===== config.mk =====
export PLATFORM = ihp-sg13g2
export DESIGN_NAME = tl_ul_a_source_arbiter_flat
export DESIGN_NICKNAME = d
export VERILOG_FILES = /design/src/rtl/tl_ul_a_source_arbiter_pkg.sv /design/src/rtl/tl_ul_a_source_arbiter_if.sv /design/src/rtl/tl_ul_a_source_arbiter_rr_arbiter.sv /design/src/rtl/tl_ul_a_source_arbiter.sv /design/src/flat_wrapper.sv
export SDC_FILE = /design/constraint.sdc
export NUM_CORES = 1
export LEC_CHECK = 0
export ABC_AREA = 0
export BUFFER_PORTS_ARGS = -buffer_cell sg13g2_buf_2
export CAP_MARGIN = 0
export CELL_PAD_IN_SITES_DETAIL_PLACEMENT = 1
export CELL_PAD_IN_SITES_GLOBAL_PLACEMENT = 1
export CORE_MARGIN = 22
export CORE_UTILIZATION = 18
export DETAILED_ROUTE_END_ITERATION = 6
export HOLD_SLACK_MARGIN = 0.06
export PLACE_DENSITY = 0.79
export SLEW_MARGIN = 25
export SYNTH_ARGS = -nofsm -noshare
export SYNTH_HDL_FRONTEND = slang
export SYNTH_SLANG_ARGS = --single-unit

===== constraint.sdc =====
create_clock -name clk -period 1.1 [get_ports clk]
set_input_delay 0.055 -clock clk [delete_from_list [all_inputs] [get_ports clk]]
set_output_delay 0.055 -clock clk [all_outputs]
set_load 0.01 [all_outputs]

===== src/rtl/tl_ul_a_source_arbiter_pkg.sv =====
// tl_ul_a_source_arbiter_pkg: TL-UL opcodes, field widths and A/D channel structs shared by the arbiter slice
package tl_ul_a_source_arbiter_pkg;
  localparam int SRC_W = 5;
  localparam int ADDR_W = 14;
  localparam int DATA_W = 32;
  localparam int MASK_W = DATA_W / 8;
  localparam logic [2:0] OP_GET = 3'd4;
  localparam logic [2:0] OP_PUT_FULL = 3'd0;
  localparam logic [2:0] OP_PUT_PARTIAL = 3'd1;
  localparam logic [2:0] OP_ACCESS_ACK = 3'd0;
  localparam logic [2:0] OP_ACCESS_ACK_DATA = 3'd1;
  typedef struct packed {
    logic [2:0] opcode;
    logic [2:0] param;
    logic [3:0] size;
    logic [SRC_W-1:0] source;
    logic [ADDR_W-1:0] address;
    logic [MASK_W-1:0] mask;
    logic [DATA_W-1:0] data;
  } a_chan_t;
  typedef struct packed {
    logic [2:0] opcode;
    logic [1:0] param;
    logic [3:0] size;
    logic [SRC_W-1:0] source;
    logic denied;
    logic corrupt;
    logic [DATA_W-1:0] data;
  } d_chan_t;
endpackage


===== src/rtl/tl_ul_a_source_arbiter_if.sv =====
// tl_ul_a_source_arbiter_if: requester-side and downstream TL-UL signals of the source arbiter
// master: arbiter view (drives merged A, requester A ready, routed D, d_ready)
// slave:  environment view (drives requester A, a_ready, downstream D, requester D ready)
// Requester vectors are packed, requester i at [W*i +: W].
interface tl_ul_a_source_arbiter_if
  import tl_ul_a_source_arbiter_pkg::*;
#(
  parameter int NUM_REQ = 2,
  parameter int IDX_W = $clog2(NUM_REQ),
  parameter int UW = SRC_W - IDX_W
);
  logic [NUM_REQ-1:0] req_a_valid;
  logic [NUM_REQ-1:0] req_a_ready;
  logic [3*NUM_REQ-1:0] req_a_opcode;
  logic [3*NUM_REQ-1:0] req_a_param;
  logic [4*NUM_REQ-1:0] req_a_size;
  logic [UW*NUM_REQ-1:0] req_a_source;
  logic [ADDR_W*NUM_REQ-1:0] req_a_address;
  logic [MASK_W*NUM_REQ-1:0] req_a_mask;
  logic [DATA_W*NUM_REQ-1:0] req_a_data;
  logic a_valid;
  logic a_ready;
  a_chan_t a;
  logic d_valid;
  logic d_ready;
  d_chan_t d;
  logic [NUM_REQ-1:0] req_d_valid;
  logic [NUM_REQ-1:0] req_d_ready;
  logic [2:0] req_d_opcode;
  logic [1:0] req_d_param;
  logic [3:0] req_d_size;
  logic [UW-1:0] req_d_source;
  logic req_d_denied;
  logic req_d_corrupt;
  logic [DATA_W-1:0] req_d_data;
  modport master (
    input req_a_valid, req_a_opcode, req_a_param, req_a_size, req_a_source, req_a_address,
          req_a_mask, req_a_data, a_ready, d_valid, d, req_d_ready,
    output req_a_ready, a_valid, a, d_ready, req_d_valid, req_d_opcode, req_d_param,
           req_d_size, req_d_source, req_d_denied, req_d_corrupt, req_d_data
  );
  modport slave (
    output req_a_valid, req_a_opcode, req_a_param, req_a_size, req_a_source, req_a_address,
           req_a_mask, req_a_data, a_ready, d_valid, d, req_d_ready,
    input req_a_ready, a_valid, a, d_ready, req_d_valid, req_d_opcode, req_d_param,
          req_d_size, req_d_source, req_d_denied, req_d_corrupt, req_d_data
  );
endinterface


===== src/rtl/tl_ul_a_source_arbiter_rr_arbiter.sv =====
// tl_ul_a_source_arbiter_rr_arbiter: irrevocable round-robin pick among eligible requesters
// elig: eligible requesters; ready: downstream a_ready
// valid: a grant is offered; winner_oh/winner_idx: offered requester
module tl_ul_a_source_arbiter_rr_arbiter #(
  parameter int NUM_REQ = 2,
  parameter int IDX_W = $clog2(NUM_REQ)
) (
  input  logic clk,
  input  logic rst_n,
  input  logic [NUM_REQ-1:0] elig,
  input  logic ready,
  output logic valid,
  output logic [NUM_REQ-1:0] winner_oh,
  output logic [IDX_W-1:0] winner_idx
);
  logic [IDX_W-1:0] rr_ptr, held, pick;
  logic lock, found;
  int j;
  always_comb begin
    pick = rr_ptr;
    found = 1'b0;
    j = 0;
    for (int k = 0; k < NUM_REQ; k++) begin
      j = int'(rr_ptr) + k;
      j = j >= NUM_REQ ? j - NUM_REQ : j;
      if (!found && elig[IDX_W'(j)]) begin
        pick = IDX_W'(j);
        found = 1'b1;
      end
    end
    // a stalled offer stays with its requester until it fires
    winner_idx = lock ? held : pick;
    valid = rst_n && (lock || found);
    winner_oh = valid ? NUM_REQ'(1) << winner_idx : '0;
  end
  always_ff @(posedge clk or negedge rst_n)
    if (!rst_n) begin
      rr_ptr <= '0;
      held <= '0;
      lock <= 1'b0;
    end else if (valid && ready) begin
      rr_ptr <= winner_idx == IDX_W'(NUM_REQ - 1) ? '0 : winner_idx + 1'b1;
      lock <= 1'b0;
    end else if (valid) begin
      held <= winner_idx;
      lock <= 1'b1;
    end
endmodule


===== src/rtl/tl_ul_a_source_arbiter.sv =====
// tl_ul_a_source_arbiter: shares one TL-UL master port among NUM_REQ requesters, tags A source, routes D back
// clk, rst_n (async, active-low); bus: requester and downstream TL-UL signals (master modport)
// inflight_any: some requester has outstanding A; err_sticky: [0] bad D index, [1] D with nothing outstanding
module tl_ul_a_source_arbiter
  import tl_ul_a_source_arbiter_pkg::*;
#(
  parameter int NUM_REQ = 2,
  parameter int IDX_W = $clog2(NUM_REQ),
  parameter int MAX_INFLIGHT = 4
) (
  input  logic clk,
  input  logic rst_n,
  tl_ul_a_source_arbiter_if.master bus,
  output logic inflight_any,
  output logic [1:0] err_sticky
);
  localparam int UW = SRC_W - IDX_W;
  localparam int CNT_W = $clog2(MAX_INFLIGHT + 1);
  logic [NUM_REQ-1:0] elig, winner_oh, inc, dec;
  logic [IDX_W-1:0] widx, didx;
  logic a_valid, dok, d_fire;
  logic [CNT_W-1:0] cnt [NUM_REQ];
  always_comb begin
    elig = '0;
    inflight_any = 1'b0;
    for (int i = 0; i < NUM_REQ; i++) begin
      elig[i] = bus.req_a_valid[i] && cnt[i] < CNT_W'(MAX_INFLIGHT);
      inflight_any = inflight_any || cnt[i] != '0;
    end
  end
  tl_ul_a_source_arbiter_rr_arbiter #(.NUM_REQ(NUM_REQ), .IDX_W(IDX_W)) u_rr (
    .clk(clk),
    .rst_n(rst_n),
    .elig(elig),
    .ready(bus.a_ready),
    .valid(a_valid),
    .winner_oh(winner_oh),
    .winner_idx(widx)
  );
  assign bus.a_valid = a_valid;
  assign bus.req_a_ready = winner_oh & {NUM_REQ{bus.a_ready}};
  assign inc = bus.req_a_ready;
  assign bus.a = '{
    opcode: bus.req_a_opcode[3*widx +: 3],
    param: bus.req_a_param[3*widx +: 3],
    size: bus.req_a_size[4*widx +: 4],
    source: {widx, bus.req_a_source[UW*widx +: UW]},
    address: bus.req_a_address[ADDR_W*widx +: ADDR_W],
    mask: bus.req_a_mask[MASK_W*widx +: MASK_W],
    data: bus.req_a_data[DATA_W*widx +: DATA_W]
  };
  // indices past NUM_REQ are acknowledged and dropped so the bus never stalls
  assign didx = bus.d.source[SRC_W-1 -: IDX_W];
  assign dok = {1'b0, didx} < (IDX_W + 1)'(NUM_REQ);
  assign bus.d_ready = dok ? bus.req_d_ready[didx] : 1'b1;
  assign d_fire = bus.d_valid && bus.d_ready;
  assign bus.req_d_valid = rst_n && bus.d_valid && dok ? NUM_REQ'(1) << didx : '0;
  assign dec = d_fire && dok ? NUM_REQ'(1) << didx : '0;
  assign bus.req_d_opcode = bus.d.opcode;
  assign bus.req_d_param = bus.d.param;
  assign bus.req_d_size = bus.d.size;
  assign bus.req_d_source = bus.d.source[UW-1:0];
  assign bus.req_d_denied = bus.d.denied;
  assign bus.req_d_corrupt = bus.d.corrupt;
  assign bus.req_d_data = bus.d.data;
  always_ff @(posedge clk or negedge rst_n)
    if (!rst_n) begin
      for (int i = 0; i < NUM_REQ; i++) cnt[i] <= '0;
      err_sticky <= '0;
    end else begin
      if (d_fire && !dok) err_sticky[0] <= 1'b1;
      for (int i = 0; i < NUM_REQ; i++)
        if (inc[i] && !dec[i]) cnt[i] <= cnt[i] + 1'b1;
        else if (dec[i] && !inc[i]) begin
          if (cnt[i] == '0) err_sticky[1] <= 1'b1;
          else cnt[i] <= cnt[i] - 1'b1;
        end
    end
endmodule


===== src/flat_wrapper.sv =====
// flat-port wrapper written by rule: the top's interface ports become plain ports
module tl_ul_a_source_arbiter_flat import tl_ul_a_source_arbiter_pkg::*;
#(
  parameter int NUM_REQ = 2,
  parameter int IDX_W = $clog2(NUM_REQ),
  parameter int MAX_INFLIGHT = 4
)
  (clk, rst_n, inflight_any, err_sticky, bus_req_a_valid, bus_req_a_opcode, bus_req_a_param, bus_req_a_size, bus_req_a_source, bus_req_a_address, bus_req_a_mask, bus_req_a_data, bus_a_ready, bus_d_valid, bus_d, bus_req_d_ready, bus_req_a_ready, bus_a_valid, bus_a, bus_d_ready, bus_req_d_valid, bus_req_d_opcode, bus_req_d_param, bus_req_d_size, bus_req_d_source, bus_req_d_denied, bus_req_d_corrupt, bus_req_d_data);
  tl_ul_a_source_arbiter_if #(.NUM_REQ(NUM_REQ), .IDX_W(IDX_W)) bus_i ();
  input  logic clk;
  input  logic rst_n;
  output logic inflight_any;
  output logic [1:0] err_sticky;
  input wire logic [$bits(bus_i.req_a_valid)-1:0] bus_req_a_valid;
  input wire logic [$bits(bus_i.req_a_opcode)-1:0] bus_req_a_opcode;
  input wire logic [$bits(bus_i.req_a_param)-1:0] bus_req_a_param;
  input wire logic [$bits(bus_i.req_a_size)-1:0] bus_req_a_size;
  input wire logic [$bits(bus_i.req_a_source)-1:0] bus_req_a_source;
  input wire logic [$bits(bus_i.req_a_address)-1:0] bus_req_a_address;
  input wire logic [$bits(bus_i.req_a_mask)-1:0] bus_req_a_mask;
  input wire logic [$bits(bus_i.req_a_data)-1:0] bus_req_a_data;
  input wire logic [$bits(bus_i.a_ready)-1:0] bus_a_ready;
  input wire logic [$bits(bus_i.d_valid)-1:0] bus_d_valid;
  input wire logic [$bits(bus_i.d)-1:0] bus_d;
  input wire logic [$bits(bus_i.req_d_ready)-1:0] bus_req_d_ready;
  output wire logic [$bits(bus_i.req_a_ready)-1:0] bus_req_a_ready;
  output wire logic [$bits(bus_i.a_valid)-1:0] bus_a_valid;
  output wire logic [$bits(bus_i.a)-1:0] bus_a;
  output wire logic [$bits(bus_i.d_ready)-1:0] bus_d_ready;
  output wire logic [$bits(bus_i.req_d_valid)-1:0] bus_req_d_valid;
  output wire logic [$bits(bus_i.req_d_opcode)-1:0] bus_req_d_opcode;
  output wire logic [$bits(bus_i.req_d_param)-1:0] bus_req_d_param;
  output wire logic [$bits(bus_i.req_d_size)-1:0] bus_req_d_size;
  output wire logic [$bits(bus_i.req_d_source)-1:0] bus_req_d_source;
  output wire logic [$bits(bus_i.req_d_denied)-1:0] bus_req_d_denied;
  output wire logic [$bits(bus_i.req_d_corrupt)-1:0] bus_req_d_corrupt;
  output wire logic [$bits(bus_i.req_d_data)-1:0] bus_req_d_data;
  assign bus_i.req_a_valid = bus_req_a_valid;
  assign bus_i.req_a_opcode = bus_req_a_opcode;
  assign bus_i.req_a_param = bus_req_a_param;
  assign bus_i.req_a_size = bus_req_a_size;
  assign bus_i.req_a_source = bus_req_a_source;
  assign bus_i.req_a_address = bus_req_a_address;
  assign bus_i.req_a_mask = bus_req_a_mask;
  assign bus_i.req_a_data = bus_req_a_data;
  assign bus_i.a_ready = bus_a_ready;
  assign bus_i.d_valid = bus_d_valid;
  assign bus_i.d = bus_d;
  assign bus_i.req_d_ready = bus_req_d_ready;
  assign bus_req_a_ready = bus_i.req_a_ready;
  assign bus_a_valid = bus_i.a_valid;
  assign bus_a = bus_i.a;
  assign bus_d_ready = bus_i.d_ready;
  assign bus_req_d_valid = bus_i.req_d_valid;
  assign bus_req_d_opcode = bus_i.req_d_opcode;
  assign bus_req_d_param = bus_i.req_d_param;
  assign bus_req_d_size = bus_i.req_d_size;
  assign bus_req_d_source = bus_i.req_d_source;
  assign bus_req_d_denied = bus_i.req_d_denied;
  assign bus_req_d_corrupt = bus_i.req_d_corrupt;
  assign bus_req_d_data = bus_i.req_d_data;
  tl_ul_a_source_arbiter #(.NUM_REQ(NUM_REQ), .IDX_W(IDX_W), .MAX_INFLIGHT(MAX_INFLIGHT)) u_core (.clk(clk), .rst_n(rst_n), .bus(bus_i), .inflight_any(inflight_any), .err_sticky(err_sticky));
endmodule

# Yosys cells after proc, flatten, opt, wreduce, memory -nomap -nowiden
# Cells that the tools add are included.
[totals]
regBits = 10
input_bits = 184
output_inout_bits = 121
word_cells = 93
[classes]
n_addsub = 8
n_mul = 2
magnitude_cmp = 6
eq_ne = 2
n_shift = 9
muxes = 31
n_bitwise = 2
n_reduce_logical = 27
[op_table]
columns = ["operator", "n"]
rows = [
  ["64-bit by 7-bit variable part select with 32-bit output", 1],
  ["28-bit by 6-bit variable part select with 14-bit output", 1],
  ["8-bit by 4-bit variable part select with 4-bit output", 3],
  ["1-bit two-way mux", 22],
  ["3-bit two-way mux", 6],
  ["6-bit by 4-bit variable part select with 3-bit output", 2],
  ["1-bit logical AND", 10],
  ["3-bit by 1-bit adder with 3-bit output, second input constant", 2],
  ["3-bit logical NOT", 2],
  ["1-bit by 3-bit < comparator with 1-bit output, second input constant", 2],
  ["2-bit two-way mux", 3],
  ["2-bit AND reduction", 3],
  ["2-bit nonzero test", 3],
  ["3-bit nonzero test", 2],
  ["3-bit by 1-bit subtractor with 3-bit output, second input constant", 2],
  ["1-bit logical NOT", 5],
  ["3-bit by 1-bit multiplier with 4-bit output, first input constant", 1],
  ["2-bit by 1-bit inequality test with 1-bit output, second input constant", 2],
  ["1-bit by 1-bit left shift with 2-bit output, first input constant", 2],
  ["3-bit < comparator, second input constant", 1],
  ["2-bit by 1-bit multiplier with 3-bit output, first input constant", 1],
  ["1-bit by 1-bit adder with 2-bit output, second input constant", 1],
  ["2-bit AND", 1],
  ["1-bit by 2-bit >= comparator with 1-bit output, second input constant", 1],
  ["other kinds (6)", 8],
]

# Longest topological paths before layout
# Gate-level depths: netlist (run 1).
[logic_depth]
ltp_word = 20
ltp_mapped = 5
mapped_depth_nobuf = 5

# By module
# From an unflattened synthesis (run 1), not the netlist that was laid out.
[hier_totals]
cells_unflattened = 207
hier_area_um2 = 2855.7
[modules_own_cells]
columns = ["module", "instances", "cells_each", "area_per_inst_um2", "seq_area_each_um2"]
rows = [
  ["tl_ul_a_source_arbiter", 1, 185, 2532.8, 342.9],
  ["tl_ul_a_source_arbiter_rr_arbiter", 1, 22, 322.9, 147.0],
]

# Worst setup path before layout (run 1)
# OpenSTA, ideal clock, no wires.
[synth_path]
kind = "reg2reg"
startpoint = "register u_core.u_rr.lock"
endpoint = "register u_core.cnt[2] (netlist name)"
setup_time_ns = 0.135
arrival_time_ns = 0.973
required_ns = 0.965
setup_slack_ns = -0.008
stages_incl_launch_ff = 6
period_less_slack_ns = 1.108
cell_sequence = "dfrbpq_1 -> nand2b_1 -> a221oi_1 -> and2_1 -> a21oi_1 -> nor4_2"
[synth_via]
elab_chain_len = 8
elab_cells_between_ends = 13
classes_between = "eq/ne: 1; shift: 1; mux: 3; bitwise: 1; reduce/logical: 7"
[synth_lines]
columns = ["element", "line", "source"]
rows = [
  ["start, declared", "tl_ul_a_source_arbiter_rr_arbiter.sv:17", "logic lock, found;"],
  ["start signal, assigned", "tl_ul_a_source_arbiter_rr_arbiter.sv:40", "lock <= 1'b0;"],
  ["start signal, assigned", "tl_ul_a_source_arbiter_rr_arbiter.sv:43", "lock <= 1'b0;"],
  ["start signal, assigned", "tl_ul_a_source_arbiter_rr_arbiter.sv:46", "lock <= 1'b1;"],
  ["1-bit two-way mux / 1-bit logical OR (equally long branches)", "tl_ul_a_source_arbiter_rr_arbiter.sv:32, tl_ul_a_source_arbiter_rr_arbiter.sv:33", ""],
  ["1-bit by 1-bit left shift with 2-bit output / 1-bit logical AND (equally long branches)", "tl_ul_a_source_arbiter_rr_arbiter.sv:34, tl_ul_a_source_arbiter_rr_arbiter.sv:33", ""],
  ["2-bit two-way mux *", "tl_ul_a_source_arbiter_rr_arbiter.sv:34", "winner_oh = valid ? NUM_REQ'(1) << winner_idx : '0;"],
  ["2-bit AND *", "tl_ul_a_source_arbiter.sv:41", "assign bus.req_a_ready = winner_oh & {NUM_REQ{bus.a_ready}};"],
  ["via bus_req_a_ready[1]", "flat_wrapper.sv:26", "output wire logic [$bits(bus_i.req_a_ready)-1:0] bus_req_a_ready;"],
  ["1-bit logical NOT", "tl_ul_a_source_arbiter.sv:74", "else if (dec[i] && !inc[i]) begin"],
  ["1-bit logical AND", "tl_ul_a_source_arbiter.sv:74", ""],
  ["2-bit nonzero test (no source line)", "n/a", ""],
  ["2-bit AND reduction (no source line)", "n/a", ""],
  ["end signal, assigned by index", "tl_ul_a_source_arbiter.sv:73", "if (inc[i] && !dec[i]) cnt[i] <= cnt[i] + 1'b1;"],
  ["end signal, assigned by index", "tl_ul_a_source_arbiter.sv:76", "else cnt[i] <= cnt[i] - 1'b1;"],
  ["end, declared", "tl_ul_a_source_arbiter.sv:22", "logic [CNT_W-1:0] cnt [NUM_REQ];"],
]
# The timed path passes the listed nets; every way through them passes the cells marked *.
# A chain may end at the register's enable or synchronous reset.

# Worst setup path after layout (run 1)
[layout_path]
startpoint = "register u_core.u_rr.lock"
endpoint = "output bus_a[4]"
[layout_via]
elab_chain_len = 2
[layout_lines]
columns = ["element", "line", "source"]
rows = [
  ["1-bit two-way mux", "tl_ul_a_source_arbiter_rr_arbiter.sv:32", "winner_idx = lock ? held : pick;"],
  ["64-bit by 7-bit variable part select with 32-bit output", "tl_ul_a_source_arbiter.sv:50", "data: bus.req_a_data[DATA_W*widx +: DATA_W]"],
  ["end, declared", "flat_wrapper.sv:28", "output wire logic [$bits(bus_i.a)-1:0] bus_a;"],
]
# Every way passes these cells.

==> flow_summary.toml, run 1 <==
[global_route]
grt_pass1_wl_mm = 18.3
grt_max_degree = 9
antenna_found_initial = 0
gr-usage-all-layers_pct = 6.08
grt_pass1_vias = 2119
overflow = 0

[run]
maxCapViolations = 0

[timing]
relSlewSlack_pct = 90.8
setup_ws_ns = -0.0394
rsz0062_at_grt = "true"
maxSlewViolCount = 0
setup_viol_count_final = 39
drv_fanout = 0
fin_crit_ns = 1.14
tightestPinTransition_ns = 0.230
fmax_mhz = 878
post-route-period-util_pct = 104
fin_skew_ns = 0.00571
hold_violations = 0
fin_hold_ws_ns = 0.110

[route]
wl_metal2_mm = 7.98
drt_iter0_markers = 76
routed_wl_mm = 13.6
drtAntennaViolNets = 0
drtPass1Iterations = 4
via_per_inst = 5.35
wl_per_cell_um = 35.6
wl_metal3_mm = 5.30
wl_metal4_um = 300
drc_errors = 0
via_count = 2042

[pwr]
vdd_drop_max_mv = 7.55
p_leak_nw = 629
p_per_area_nw_per_um2 = 779

[critical_path]
crit_type = "reg -> out"
cp-end-kind = "primary output"
cp_max_fo = 7
critPathLaunchType = "register"
critical_path_required_ns = 1.04
r2r_cells = 7
cp.arrival_ns = 1.08

[cells_and_area]
antenna_cells = 0
final-seq-area_um2 = 492
final_util_pct = 33.3
multi_input_area_um2 = 1800
layout-drive-gt1-share_pct = 62.6
nFillCells = 1111
syn2layout_area_growth_pct = 81.5
nets = 568
layout_commonest_cell = "buf_2"
layout_common_cells = "buf_2 (210), mux2_1 (66), buf_1 (11), buf_16 (11), dfrbpq_1 (9)"

[clock_network]
path_clk_slew_ns = 0.04
htreeDepth = 1
cts_hold_buf = 0
clockRootBuffer = "buf_4"
cts_num_sinks = 10
cts_tree = "done"
cts_buffers = 3
clkLatencyLatePin_ns = 0.17
clockBufferDepth = 2

[synth]
yosys_register_bits = 10
netlist_area_um2 = 2730
ys.flop_type = "dfrbpq_1"
syn_avg_cell_area_um2 = 13.7
synth_cell_types = 27
netlist_instances = 199
ys_seq_area_share_pct = 18.0
synth_fp_nets = 383
synth_warnings = 1

[place]
dpl_worst_slack_ns = -0.0278
io_buffers = 208
dp_hpwl_mm = 12.2
gp_congestion = 0.629

[worst_hold_path]
hp-class = "in -> out"
whs_path_depth = 0

[die]
start_util_pct = 18.3
die_area_um2 = 27900
ios = 305
nWellTaps = 0
rows = 32
die_h_um = 167
die_x_um = 167
core_area_um2 = 14900

[run_status]
violations = "negative setup slack"
status = "finished with violations"
## flip-flops by register name, summed over array words and instances (netlist names)
register	count
u_core.u_rr.lock	1
u_core.err_sticky	1
u_core.u_rr.held	1
u_core.cnt	6
u_core.u_rr.rr_ptr	1
## cell type report
| type | count | share of cell area (%) |
|---|---|---|
| Timing Repair Buffer | 237 | 52.1 |
| Multi-Input combinational cell | 126 | 36.4 |
| Sequential cell | 10 | 9.94 |
| Clock buffer | 3 | 0.880 |
| Inverter | 5 | 0.587 |
| Tie cell | 1 | 0.147 |
## Yosys cell counts, types with 2 or more instances
cell      number  area [um^2]
nand2b_1       3         27.2
nor2b_1        2         18.1
nand2_1        5         36.3
a21oi_1        7         63.5
and2_1         4         36.3
o21ai_1        7         63.5
a22oi_1        4         43.4
nand3_1        3         27.2
nor3_1         4         36.3
mux2_1        66         1200
buf_2          6         54.4
buf_1         51          370
nor2_1        10         72.6
dfrbpq_1      10          490
inv_1          5         27.2
## logic make-up after synthesis
logic type,share of synthesized area [%]
other cells,0.266
xor+xnor,0.533
compound gates,7.25
flops,18.0
buf+inv,16.6
mux,44.7
simple gates,12.7
## metal layers
| metal | track usage (%) | vias up | part of all wire (%) |
|---|---|---|---|
| Metal3 | 8.32 | 65 | 39 |
| Metal4 | 0.437 | 2 | 2.2 |
| Metal1 | - | 1027 | - |
| Metal2 | 16.6 | 948 | 59 |
| Metal5 | 0 | - | 0.14 |
## final timing paths
kind / slack (ns) / endpoint / startpoint
worst max-delay path: -0.04 / bus_a[4] / u_core.u_rr.lock$_DFFE_PN0P_
worst min-delay path: 0.11 / bus_req_d_data[11] / bus_d[11]
worst max register to register: -0.03 / u_core.cnt[2]$_DFFE_PN0P_ / u_core.u_rr.lock$_DFFE_PN0P_
worst min register to register: 0.30 / u_core.err_sticky[1]$_DFF_PN0_ / u_core.err_sticky[1]$_DFF_PN0_
max in group asynchronous: 0.60 / u_core.cnt[0]$_DFFE_PN0P_ / rst_n
min in group asynchronous: 0.12 / u_core.u_rr.lock$_DFFE_PN0P_ / rst_n
## critical path: stages (launching register included)
cell and delay, ns:
dfrbpq_2 0.20, mux2_2 0.21, buf_16 0.11, buf_16 0.08, buf_16 0.07, mux2_1 0.14, buf_2 0.10
## timing repair
action / CTS / global route
setup buffers: 4 / 4
pin swaps: 1 / 4
setup endpoints to repair: 69 / 51
endpoints found under the hold margin: 0 / 0
resized for setup: 19 / 17
## stage by stage
step                      area (um^2)  instances  TNS (ns)  power (mW)
after floorplan                  2730        199         0        2.00
after global placement           4450        371         0        2.99
after detailed placement         4450        371   -0.0689        3.05
after CTS                        4720        378    -0.299        3.57
after global routing             4950        382     -2.64        4.05
final                            4950        382    -0.489        3.85
## report_power, final
group / internal [mW] / switching, mW
clock network: 0.100 / 0.0791
logic: 1.90 / 1.08
registers: 0.626 / 0.0708
total: 2.63 / 1.23
No activity file was read; power rests on OpenSTA's default activity.
==> run 2, diff against run 1 <==
SKIP_LAST_GASP = 1   (was unset)
==> run 2 against run 1 <==
Compared with the run above:
- the run still ends with negative setup slack unresolved
- utilization grew 0.098 points
- clock skew is essentially flat
- largest power group unchanged
- critical path type unchanged
- wire length grew 0.43%
==> flow_summary.toml, run 2 (synthesis results as in run 1) <==
[critical_path]
cp_cell_sequence = "mux2_2 -> buf_16 -> buf_16 -> buf_1 -> mux2_1 -> buf_2"
critical_path_required_ns = 1.04
crit_type = "reg -> out"
slowest_stage = "mux2_2"
crit_top_cell = "buf_16"
cp_max_fo = 7
critPathLaunchType = "register"
cp.arrival_ns = 1.08
crit_path_max_incr_delay_ns = 0.21
cp-end-kind = "primary output"

[global_route]
overflow = 0
grt_pass1_wl_mm = 18.4
gr-usage-all-layers_pct = 6.09
grt_pass1_vias = 2124
grt_max_degree = 9
grtUsagemetal4_pct = 0.437
grt_busiest_layer = "Metal2"
metal2_usage_pct = 16.7
metal3_usage_pct = 8.35
antenna_found_initial = 0

[clock_network]
cts_buffers = 3
cts_num_sinks = 10
clkLatencyLatePin_ns = 0.17
path_clk_slew_ns = 0.04
clockBufferDepth = 2
cts_tree = "done"
htreeDepth = 1
clockRootBuffer = "buf_4"

[cells_and_area]
layout-drive-gt1-share_pct = 62.2
largest_reg_flops = 6
layout_commonest_cell = "buf_2"
regMostFlops = "u_core.cnt"
syn2layout_area_growth_pct = 82.0
fin_area_um2 = 4960
layout_common_cells = "buf_2 (210), mux2_1 (66), buf_1 (13)"
nets = 570
antenna_cells = 0

[die]
ios = 305
rows = 32
start_util_pct = 18.3
die_h_um = 167
core_area_um2 = 14900
die_x_um = 167
nWellTaps = 0
die_area_um2 = 27900

[route]
drtPass1Iterations = 4
drt_iter0_markers = 72
wl_per_cell_um = 35.6
via_count = 2026
via_per_inst = 5.28
routed_wl_mm = 13.7
drtAntennaViolNets = 0
drc_errors = 0

[place]
dpl_worst_slack_ns = -0.0278
io_buffers = 208
gp_congestion = 0.629
dp_hpwl_mm = 12.2
place_area_um2 = 4450

[pwr]
vdd_drop_max_mv = 7.55
total_power_mw = 3.87
p_per_area_nw_per_um2 = 780
p_leak_nw = 628

[timing]
tightestPinTransition_ns = 0.230
hold_violations = 0
relSlewSlack_pct = 90.8
rsz0062_at_grt = "true"
setup_ws_ns = -0.0395
drv_fanout = 0
setup_viol_count_final = 42
fin_crit_ns = 1.14
post-route-period-util_pct = 104
fin_skew_ns = 0.00604
maxSlewViolCount = 0
fmax_mhz = 878

[run]
maxCapViolations = 0

[run_status]
violations = "negative setup slack"
status = "finished with violations"

[worst_hold_path]
hp-class = "in -> out"
run 2: final timing paths:
check | cells after the start | to | start | slack, ns
max in group asynchronous | 3 | u_core.cnt[0]$_DFFE_PN0P_ | rst_n | 0.59
min in group asynchronous | 1 | u_core.u_rr.lock$_DFFE_PN0P_ | rst_n | 0.13
worst max-delay path | 6 | bus_a[33] | u_core.u_rr.lock$_DFFE_PN0P_ | -0.04
worst min-delay path | 0 | bus_req_d_data[11] | bus_d[11] | 0.11
worst min register to register | 1 | u_core.err_sticky[1]$_DFF_PN0_ | u_core.err_sticky[1]$_DFF_PN0_ | 0.30
worst max register to register | 7 | u_core.cnt[2]$_DFFE_PN0P_ | u_core.u_rr.lock$_DFFE_PN0P_ | -0.03
run 2: what timing repair did:
| item | 4_1_cts | 5_1_grt |
|---|---|---|
| gates resized for setup | 18 | 18 |
| pin swaps | 1 | 3 |
| hold endpoints to repair | 0 | 0 |
| hold buffers | 0 | 0 |
| setup buffers | 4 | 6 |
| setup endpoints to repair | 69 | 51 |
run 2: stage by stage:
step | hold WS [ns] | utilization [%] | std cells | TNS, ns
after global routing | 0.110 | 33.4 | 384 | -2.75
after CTS | 0.110 | 31.6 | 378 | -0.323
after global placement | 0.110 | 29.9 | 371 | 0
final | 0.110 | 33.4 | 384 | -0.549
after detailed placement | 0.110 | 29.9 | 371 | -0.0689
after floorplan | 0.148 | - | 199 | 0
run 2: per-layer routing:
| layer | part of all wire, % | wire length [um] |
|---|---|---|
| Metal3 | 39 | 5320 |
| Metal5 | 0 | 0 |
| Metal4 | 2.1 | 282 |
| Metal2 | 59 | 8060 |
run 2: area by class of cell:
class,instances,area [um^2]
Inverter,5,29.0
Fill cell,1113,9900
Clock buffer,3,43.5
Multi-Input combinational cell,126,1800
Timing Repair Buffer,239,2590
Sequential cell,10,492
Tie cell,1,7.26
run 2: report_power, final:
part | internal, mW | switching [mW]
Clock | 0.100 | 0.0799
Combinational | 1.91 | 1.08
Sequential | 0.626 | 0.0708
run 2: critical path, delay by kind of cell (launching register included):
kind     cells  cell delay [ns]
flops        1             0.20
mux          2             0.36
buf+inv      4             0.36
==> run 3, diff against run 2 <==
--- a/config.mk
+++ b/config.mk
@@ -13,6 +13,6 @@
 export CORE_MARGIN = 22
-export CORE_UTILIZATION = 18
+export CORE_UTILIZATION = 19
 export DETAILED_ROUTE_END_ITERATION = 6
 export HOLD_SLACK_MARGIN = 0.06
-export PLACE_DENSITY = 0.79
+export PLACE_DENSITY = 0.81
 export SKIP_LAST_GASP = 1
@@ -21,2 +21,3 @@
 export SYNTH_HDL_FRONTEND = slang
+export SYNTH_HIERARCHICAL = 1
 export SYNTH_SLANG_ARGS = --single-unit
==> constraint.sdc (replaced) <==
create_clock -name clk -period 1.1 [get_ports clk]
set_input_delay 0.22 -clock clk [delete_from_list [all_inputs] [get_ports clk]]
set_output_delay 0.22 -clock clk [all_outputs]
set_load 0.01 [all_outputs]
==> run 3 against run 2 <==
Compared with the run above:
- the run still ends with negative setup slack unresolved
- combinational power increased by 9.7%
- worst setup slack worse by 0.23 ns
- global-route usage grew 0.49 points
- sequential share of layout area fell by 0.60 points
- power rose by 9.1%
- count of clock-buffer cells in the layout is the same
- synthesized area grew 4.5%
- register-to-register slack got worse by 0.14 ns
- largest cell class unchanged
- highest routed layer unchanged
==> flow_summary.toml, run 3 <==
[run]
maxCapViolations = 0

[critical_path]
worst-path-buf-inv = 5
crit_path_max_incr_delay_ns = 0.20
cp_max_fo = 7
critical_path_required_ns = 0.88
crit_top_cell = "buf_8"
critPathLaunchType = "register"
cp-end-kind = "primary output"
cp.arrival_ns = 1.15
slowest_stage = "dfrbpq_2"
crit_type = "reg -> out"
cp_top_family = "buffers and inverters"
cp_cell_sequence = "inv_2 -> o21ai_1 -> buf_8 -> buf_1 -> buf_8 -> mux2_1 -> buf_2"

[synth]
netlist_area_um2 = 2850
synth_fp_nets = 390
syn_avg_cell_area_um2 = 13.8
synth_warnings = 5
netlist_instances = 206

[timing]
setup_viol_count_final = 74
fin_crit_ns = 1.37
drv_fanout = 0
setup_ws_ns = -0.268
maxSlewViolCount = 0
fin_hold_ws_ns = 0.322
fmax_mhz = 731
post-route-period-util_pct = 124
tightestPinTransition_ns = 0.191
relSlewSlack_pct = 92.4
fin_skew_ns = 0.000442
setup-tns-final_ns = -15.91
rsz0062_at_grt = "true"
hold_violations = 0

[clock_network]
cts_buffers = 3
clockRootBuffer = "buf_4"
htreeDepth = 1
clockBufferDepth = 2
path_clk_slew_ns = 0.04
cts_hold_buf = 0
cts_tree = "done"
clkLatencyLatePin_ns = 0.17
cts_num_sinks = 10

[place]
dp_hpwl_mm = 12.7
dpl_worst_slack_ns = -0.178
gp_congestion = 0.662
io_buffers = 208

[die]
die_h_um = 166
nWellTaps = 0
ios = 305
core_area_um2 = 14700
rows = 32
start_util_pct = 19.3
die_area_um2 = 27700
die_x_um = 166

[cells_and_area]
largest_reg_flops = 6
nFillCells = 1133
layout_commonest_cell = "buf_2"
layout_common_cells = "buf_2 (209), mux2_1 (65), buf_1 (30)"
nets = 598
multi_input_area_um2 = 1920
regMostFlops = "u_core/cnt"
final-seq-area_um2 = 495
layout-drive-gt1-share_pct = 61.2
final_util_pct = 36.1
syn2layout_area_growth_pct = 86.8
antenna_cells = 0

[route]
via_per_inst = 5.29
routed_wl_mm = 14.4
drtPass1Iterations = 4
via_count = 2181
drtAntennaViolNets = 0
drt_iter0_markers = 126
drc_errors = 0
wl_per_cell_um = 34.9

[global_route]
overflow = 0
grt_pass1_vias = 2287
gr-usage-all-layers_pct = 6.58
antenna_found_initial = 0
grt_max_degree = 9
grt_pass1_wl_mm = 19.8

[worst_hold_path]
hp-class = "reg -> reg"

[pwr]
p_leak_nw = 591
p_per_area_nw_per_um2 = 794
vdd_drop_max_mv = 8.85

[run_status]
status = "finished with violations"
violations = "negative setup slack"
-- run 3: area by class of cell --
type	count	share of cell area (%)
Tie cell	1	0.136
Clock buffer	3	0.819
Multi-Input combinational cell	130	36.2
Inverter	7	0.955
Sequential cell	10	9.31
Timing Repair Buffer	261	52.6
-- run 3: power breakdown --
part | switching (mW) | internal [mW]
combinational | 1.20 | 2.09
clock | 0.0868 | 0.100
sequential | 0.0824 | 0.667
total | 1.36 | 2.86
-- run 3: worst paths after layout --
check	startpoint	endpoint	slack, ns	cells past startpoint
max in group asynchronous	rst_n	u_core/cnt[5]$_DFFE_PN0P_	0.51	3
hold / removal	u_core/cnt[0]$_DFFE_PN0P_	u_core/cnt[0]$_DFFE_PN0P_	0.32	1
min in group asynchronous	rst_n	u_core/cnt[2]$_DFFE_PN0P_	0.41	2
setup / recovery	u_core/u_rr/rr_ptr$_DFFE_PN0P_	bus_a[6]	-0.27	7
hold reg to reg	u_core/cnt[0]$_DFFE_PN0P_	u_core/cnt[0]$_DFFE_PN0P_	0.32	1
setup reg to reg	u_core/u_rr/lock$_DFFE_PN0P_	u_core/cnt[3]$_DFFE_PN0P_	-0.17	13
-- run 3: metrics by stage --
stage | instance area [um^2] | power (mW) | std cells
6_report | 5320 | 4.22 | 412
5_1_grt | 5320 | 4.44 | 412
4_1_cts | 5130 | 4.01 | 405
3_5_place_dp | 4660 | 3.30 | 389
3_3_place_gp | 4660 | 3.24 | 389
2_1_floorplan | 2870 | 2.16 | 206
-- run 3: metal layers --
layer / wire, um / track usage, % / up-vias
Metal5: 0 / 0 / -
Metal4: 123 / 0.195 / 0
Metal3: 6930 / 11.4 / 29
Metal2: 7340 / 15.1 / 1048
Metal1: - / - / 1104
-- run 3: what timing repair did --
item                       CTS  global route
setup buffers               15            10
gates resized for setup     30            16
setup endpoints to repair   73            75
pin swaps                    7             9
